[config.mk]
export PLATFORM = asap7
export DESIGN_NAME = dl_pipe_reg
export DESIGN_NICKNAME = d
export VERILOG_FILES = /design/src/rtl/dl_pipe_reg.sv
export SDC_FILE = /design/constraint.sdc
export NUM_CORES = 1
export LEC_CHECK = 0
export BUFFER_PORTS_ARGS = -buffer_cell BUFx4_ASAP7_75t_R
export CAP_MARGIN = 40
export CORE_AREA = 1.5 1.5 5.6 5.8
export CORNER = BC
export CTS_BUF_LIST = BUFx16f_ASAP7_75t_R
export DETAILED_ROUTE_END_ITERATION = 12
export DIE_AREA = 0 0 7.1 7.3
export PLACE_DENSITY = 0.52
export SKIP_LAST_GASP = 1
export SLEW_MARGIN = 20
export SYNTH_ARGS = -nofsm -noshare
export SYNTH_HDL_FRONTEND = slang
export SYNTH_SLANG_ARGS = --single-unit
export TNS_END_PERCENT = 1
[constraint.sdc]
# times in ps, capacitances in fF
create_clock -name clk -period 180 [get_ports clk]
set_clock_uncertainty 5 [all_clocks]
set_input_delay 36 -clock clk [delete_from_list [all_inputs] [get_ports clk]]
set_output_delay 36 -clock clk [all_outputs]
set_load 2 [all_outputs]
[src/rtl/dl_pipe_reg.sv]
// dl_pipe_reg: elastic pipeline register built from NUM_STAGES chained
// stages, each a 2-entry skid buffer with state-only outputs.
//
// Ports:
//   clk        clock, all state updates on posedge
//   rst        synchronous active-high reset
//   flush      synchronous discard of all held entries
//   in_valid   upstream word present on in_data
//   in_ready   block accepts in_data this cycle
//   in_data    upstream payload (NUM_BITS)
//   out_valid  out_data holds a valid word
//   out_ready  downstream accepts out_data this cycle
//   out_data   payload to downstream (NUM_BITS)
//   occ        entries held; present only when DL_PIPE_REG_OCC_EN is defined
//
// Optional feature macro: DL_PIPE_REG_OCC_EN (adds occ port and counter).

module dl_pipe_reg #(
    parameter int unsigned          NUM_BITS   = 1,
    parameter int unsigned          NUM_STAGES = 1,
    parameter logic [NUM_BITS-1:0]  RESET_VAL  = '0
) (
    input  logic                clk,
    input  logic                rst,
    input  logic                flush,
    input  logic                in_valid,
    output logic                in_ready,
    input  logic [NUM_BITS-1:0] in_data,
    output logic                out_valid,
    input  logic                out_ready,
    output logic [NUM_BITS-1:0] out_data
`ifdef DL_PIPE_REG_OCC_EN
    ,
    output logic [$clog2(2*NUM_STAGES+1)-1:0] occ
`endif
);

    typedef enum logic [1:0] {
        EMPTY = 2'd0,
        ONE   = 2'd1,
        TWO   = 2'd2
    } state_e;

    // Link k connects stage k-1 (producer) to stage k (consumer).
    // Link 0 is the block input, link NUM_STAGES the block output.
    logic                vld [NUM_STAGES+1];
    logic                rdy [NUM_STAGES+1];
    logic [NUM_BITS-1:0] dat [NUM_STAGES+1];

    assign vld[0]          = in_valid;
    assign dat[0]          = in_data;
    assign in_ready        = rdy[0];
    assign rdy[NUM_STAGES] = out_ready;
    assign out_valid       = vld[NUM_STAGES];
    assign out_data        = dat[NUM_STAGES];

    genvar k;
    generate
        for (k = 0; k < NUM_STAGES; k++) begin : g_stage
            state_e              state_q, state_d;
            logic [NUM_BITS-1:0] main_q, main_d;
            logic [NUM_BITS-1:0] skid_q, skid_d;
            logic                i_fire, o_fire;
            logic                st_rdy, st_vld;

            assign i_fire = vld[k] & rdy[k];
            assign o_fire = vld[k+1] & rdy[k+1];

            // Flush empties the stage but leaves data regs untouched,
            // so out_data keeps showing its last value.
            always_ff @(posedge clk) begin
                if (rst) begin
                    state_q <= EMPTY;
                    main_q  <= RESET_VAL;
                    skid_q  <= RESET_VAL;
                end else if (flush) begin
                    state_q <= EMPTY;
                end else begin
                    state_q <= state_d;
                    main_q  <= main_d;
                    skid_q  <= skid_d;
                end
            end

            always_comb begin
                state_d = state_q;
                main_d  = main_q;
                skid_d  = skid_q;
                unique case (state_q)
                    EMPTY: begin
                        if (i_fire) begin
                            state_d = ONE;
                            main_d  = dat[k];
                        end
                    end
                    ONE: begin
                        if (i_fire && o_fire) begin
                            main_d  = dat[k];
                        end else if (i_fire) begin
                            state_d = TWO;
                            skid_d  = dat[k];
                        end else if (o_fire) begin
                            state_d = EMPTY;
                        end
                    end
                    TWO: begin
                        if (o_fire) begin
                            state_d = ONE;
                            main_d  = skid_q;
                        end
                    end
                    default: begin
                        state_d = EMPTY;
                    end
                endcase
            end

            // Handshake outputs come from state only, which cuts both
            // the data and the ready path at every stage.
            always_comb begin
                st_rdy = (state_q != TWO);
                st_vld = (state_q != EMPTY);
            end

            assign rdy[k]   = st_rdy;
            assign vld[k+1] = st_vld;
            assign dat[k+1] = main_q;
        end
    endgenerate

`ifdef DL_PIPE_REG_OCC_EN
    localparam int unsigned OCC_W = $clog2(2*NUM_STAGES+1);

    logic [OCC_W-1:0] occ_q, occ_d;
    logic             blk_in_fire, blk_out_fire;

    assign blk_in_fire  = in_valid & in_ready;
    assign blk_out_fire = out_valid & out_ready;

    always_comb begin
        occ_d = occ_q;
        if (blk_in_fire && !blk_out_fire) begin
            occ_d = occ_q + OCC_W'(1);
        end else if (!blk_in_fire && blk_out_fire) begin
            occ_d = occ_q - OCC_W'(1);
        end
    end

    always_ff @(posedge clk) begin
        if (rst || flush) begin
            occ_q <= '0;
        end else begin
            occ_q <= occ_d;
        end
    end

    assign occ = occ_q;
`endif

endmodule

==> out/metrics.cfg, run 1 <==
[placed_design]
dpl.hpwl_um = 63.90
gp_routability_congestion = 0.4731
io_buffer_count = 8
placed_area_um2 = 5.570
preCtsSetupSlack_ps = 25.71

[floorplanning]
core_area_um2 = 16.40
die_y_um = 7.300
dieArea_um2 = 51.83
die_x_um = 7.100
initial_core_util = 0.2347
ios = 9
num_rows = 15

[critical_path]
cp_top_family = flip-flops
crit_required_ps = 139
worstPathCellList = INVx1 > NAND2x1 > BUFx4
worstPathArrival_ps = 133
cp-end-kind = output pin
startpoint_type = flop
worst-path-buf-inv = 2
cp_max_fo = 5
path_class = flop to output pin
slowest_delay_ps = 48
slowest_stage = DFFHQNx2

[outcome]
status = completed

[sta]
tns_ps = 0
maxSlewHeadroom = 0.8003
fmax_mhz = 5740
final-hold-violation-count = 0
drv_slew = 0
tightest_slew_ps = 63.89
setup_slack_ps = 5.779
rsz0062_at_grt = no
setup_viol = 0
layout_min_cycle_time_ps = 174.2
fin_crit_sh = 0.9679

[power]
ir_worst_vdd_uv = 6193
p_leak_nw = 4.199
p_per_area_nw_per_um2 = 35950
total_power_mw = 0.2354

[final_layout]
area_growth_pct = 70.08
drive_gt1_frac = 0.4318
layout_common_cells = BUFx4 (8), INVx1 (6), NAND2x1 (4)
final_util = 0.3991
n_antenna_cell = 0
layout.nets = 52
fin_area_um2 = 6.546
final_common_cell = BUFx4

[clock_network]
htree_levels = 1
cts_tree = done
root_buffer = BUFx16f
clockBufferDepth = 2
numCtsBuffers = 3
postCtsHoldBufs = 0
cts.sinks = 4
clkSlewWorstSetupHoldPaths_ps = 5
clock_latency_ps = 26

[drt]
avgViaCountPerCell = 4.297
drtIter0Drc = 9
drt_pass1_iterations = 2
drt-total-wl_um = 79
final_antenna_net_count = 0
dr_total_vias = 318
drc_errors = 0
routedWlPerCell_um = 1.068

[synthesis]
synth_warnings = 1
netlist_instances = 32
syn_nets = 38
yosysSeqAreaShare = 0.3030
synth-seq-cells = 4
syn_area_um2 = 3.849
synthDistinctLibCells = 16
syn_area_per_cell_um2 = 0.1203

[global_route]
grt_pass1_vias = 336
grt_pass1_wl_um = 132
grt_overflow_total = 0
grt.total_usage = 0.02306
grt_max_degree = 9

[hold_path]
hold_class = input pin to flop

[run]
cap_violations = 0

## logic make-up (layout without fill, tap and decap cells)
| group | count (synthesis) | in the layout | share of synthesized area |
|---|---|---|---|
| simple gates | 12 | 12 | 0.3144 |
| buf+inv | 7 | 19 | 0.1061 |
| compound gates | 9 | 9 | 0.2765 |
| flops | 4 | 4 | 0.3030 |
## power by group
part	switching, mW	leakage, nW	internal [mW]
registers	0.00190	0.701	0.0356
logic	0.00863	2.52	0.0103
clock network	0.0280	0.978	0.151
## flip-flops by register name (all words and copies together) (netlist names)
register         count
g_stage.skid_q       1
out_data             1
g_stage.state_q      2
## worst reg2reg max path: cells and delay by family, from the launching register on
family,cells,stage delay (ps)
and+or+nand+nor,2,43
AOI/OAI and AO/OA,2,32
DFF,1,61
## per-layer routing
layer  wire [µm]  GRT usage  up-vias
M1             -          -      133
M2            39    0.04476      161
M3            25    0.03090       18
M4            10    0.02109        6
M5             3    0.02036        0
M6             0          0        0
M7             0          0        -
## synth_stat cells
cell      n  area (µm²)
OA211x2   1      0.1166
OA22x2    1      0.1458
OR4x1     2      0.2041
AND2x2    1     0.08748
INVx1     6      0.2624
AO22x1    1      0.1312
NAND2x1   4      0.3499
AOI21x1   2      0.2333
BUFx6f    1      0.1458
OAI21x1   3      0.3499
AND4x1    1      0.1021
DFFHQNx1  4       1.166
AO21x1    1     0.08748
AND3x1    2      0.1750
NOR2x2    1      0.1458
NAND2x2   1      0.1458
## path summary, 6_finish.rpt
kind	startpoint	endpoint	slack (ps)	cells after the start
max	g_stage[0].state_q[1]$_SDFFE_PP0P_	in_ready	6	3
min reg2reg	out_data$_SDFFE_PP0P_	out_data$_SDFFE_PP0P_	38	3
min	rst	out_data$_SDFFE_PP0P_	15	2
max reg2reg	g_stage[0].state_q[0]$_SDFFE_PP0P_	out_data$_SDFFE_PP0P_	28	4
## cell type report
class / count / area [µm²]
inverter: 6 / 0.2624
multi-input combinational: 21 / 2.274
tap: 30 / 0.8748
sequential: 4 / 1.181
timing repair buffer: 10 / 0.9914
clock buffer: 3 / 0.9623
fill: 82 / 9.856
## stage by stage
stage,hold WS (ps),instances
floorplan,25.73,32
global placement,38.82,71
detailed placement,38.12,71
CTS,15.24,74
global route,15.25,74
finish,15.26,74
## what timing repair did
action / in CTS / in global routing
setup buffers: 0 / 0
gates resized for setup: 0 / 1
endpoints found under the setup margin: 0 / 1
Note: power is estimated with default switching activity, not from simulation.
==> run 2: changes to the inputs <==
REMOVE_ABC_BUFFERS = 1   (was default)
==> run 2 against run 1 <==
Design area increased by 1.3%. Non-clock buffer count increased by 1. Critical endpoint is now out_valid. Die area unchanged. Via count decreased by 1.6%. Largest cell class unchanged. Critical path type unchanged. Fmax increased by 0.17%.
==> out/metrics.cfg, run 2 (synthesis results as in run 1) <==
[floorplanning]
die_y_um = 7.300  ; unchanged
die_x_um = 7.100  ; unchanged
ios = 9  ; unchanged
initial_core_util = 0.2347  ; unchanged
core_area_um2 = 16.40  ; unchanged
num_rows = 15  ; unchanged
dieArea_um2 = 51.83  ; unchanged

[critical_path]
slowest_stage = DFFHQNx1  ; was DFFHQNx2
worst-path-buf-inv = 2  ; unchanged
path_class = flop to output pin  ; unchanged
startpoint_type = flop  ; unchanged
cp_top_family = flip-flops  ; unchanged
reg2regPathDepth = 5  ; was 4
slowest_delay_ps = 56  ; was 48 ps
cp-end-kind = output pin  ; unchanged
worstPathArrival_ps = 133  ; about the same
worstPathCellList = BUFx3 > NAND2x1 > BUFx4  ; was INVx1 > NAND2x1 > BUFx4
crit_required_ps = 139  ; about the same
worst-path-stages = 3  ; unchanged
cp_max_fo = 7  ; was 5

[drt]
routedLengthm2_um = 30  ; was 39 µm
avgViaCountPerCell = 4.173  ; was 4.297
drtIter0Drc = 0  ; was 9
dr_total_vias = 313  ; was 318
routedWlPerCell_um = 0.9467  ; was 1.068 µm
routed-wl-m4_um = 8  ; was 10 µm
drt-total-wl_um = 71  ; was 79 µm
wl_m3_um = 28  ; was 25 µm
final_antenna_net_count = 0  ; unchanged
drc_errors = 0  ; unchanged
drt_pass1_iterations = 1  ; was 2

[sta]
fin_crit_sh = 0.9663  ; was 0.9679
tns_ps = 0  ; unchanged
setup_viol = 0  ; unchanged
drv_slew = 0  ; unchanged
fmax_mhz = 5750  ; was 5740 MHz
maxSlewHeadroom = 0.8258  ; was 0.8003
final-hold-violation-count = 0  ; unchanged
layout_min_cycle_time_ps = 173.9  ; was 174.2 ps
tightest_slew_ps = 55.74  ; was 63.89 ps
rsz0062_at_grt = no  ; unchanged

[global_route]
grt.total_usage = 0.02038  ; was 0.02306
grt_pass1_vias = 295  ; was 336
grt_max_degree = 8  ; was 9
grt_pass1_wl_um = 120  ; was 132 µm
grt_overflow_total = 0  ; unchanged

[final_layout]
final_common_cell = BUFx4  ; unchanged
regMostFlops = g_stage.state_q  ; unchanged
drive_gt1_frac = 0.4444  ; was 0.4318
fillers = 94  ; was 82
layout_common_cells = BUFx4 (8), INVx1 (6), NAND2x1 (4)  ; unchanged
n_antenna_cell = 0  ; unchanged
area_growth_pct = 72.35  ; was 70.08%
layout.nets = 53  ; was 52
largest_reg_flops = 2  ; unchanged

[outcome]
status = completed  ; unchanged

[power]
p_per_area_nw_per_um2 = 35280  ; was 35950 nW/µm²
p_leak_nw = 4.353  ; was 4.199 nW
ir_worst_vdd_uv = 7165  ; was 6193 µV
total_power_mw = 0.2341  ; was 0.2354 mW

[clock_network]
cts_tree = done  ; unchanged
cts.sinks = 4  ; unchanged
htree_levels = 1  ; unchanged
clkSlewWorstSetupHoldPaths_ps = 5  ; about the same
clock_latency_ps = 26  ; about the same
postCtsHoldBufs = 0  ; unchanged
numCtsBuffers = 3  ; unchanged
clockBufferDepth = 2  ; unchanged
root_buffer = BUFx16f  ; unchanged

[placed_design]
dpl.hpwl_um = 60.70  ; was 63.90 µm
io_buffer_count = 8  ; unchanged
gp_routability_congestion = 0.4573  ; was 0.4731

[hold_path]
hold_class = input pin to flop  ; unchanged
whs_path_depth = 2  ; unchanged

[run]
cap_violations = 0  ; unchanged

-- run 2: timing repair --
| action | in CTS | in global routing |
|---|---|---|
| endpoints found under the setup margin | 1 | 1 |
| setup buffers | 0 | 2 |
| gates resized for setup | 1 | 0 |
-- run 2: layer usage --
layer,vias up,track usage,share of wire
M3,17,0.02963,0.39
M4,8,0.01865,0.11
M1,136,-,-
M2,152,0.03854,0.42
M6,0,0,0
M5,0,0.01612,0.056
M7,-,0,0
-- run 2: path summary, 6_finish.rpt --
path	startpoint	endpoint	slack, ps
setup / recovery	g_stage[0].state_q[0]$_SDFFE_PP0P_	out_valid	6
setup reg to reg	g_stage[0].state_q[1]$_SDFFE_PP0P_	g_stage[0].skid_q$_SDFFE_PP0P_	32
hold / removal	rst	out_data$_SDFFE_PP0P_	16
hold reg to reg	out_data$_SDFFE_PP0P_	out_data$_SDFFE_PP0P_	40
-- run 2: cell type report --
cell class / count / area [µm²] / area share
inverters: 6 / 0.2624 / 0.03956
well taps: 30 / 0.8748 / 0.1319
clock buffers: 3 / 0.9623 / 0.1451
repair buffers: 11 / 1.079 / 0.1626
multi-input cells: 21 / 2.274 / 0.3429
flip-flops and latches: 4 / 1.181 / 0.1780
-- run 2: where the power goes --
group          internal [mW]  switching [mW]  total, mW  leakage [nW]
Sequential            0.0356         0.00165     0.0372         0.701
Clock                  0.151          0.0266      0.178         0.978
Combinational         0.0103         0.00894     0.0193          2.67
-- run 2: metrics by stage --
step	util	worst slack [ps]	hold slack, ps	cell area [µm²]	std cells
floorplan	-	26.92	25.73	3.703	31
global placement	0.3342	25.49	38.05	5.482	70
detailed placement	0.3342	24.75	38.88	5.482	70
CTS	0.3938	3.814	15.92	6.459	73
global route	0.4044	1.982	15.39	6.634	75
finish	0.4044	6.073	16.02	6.634	75
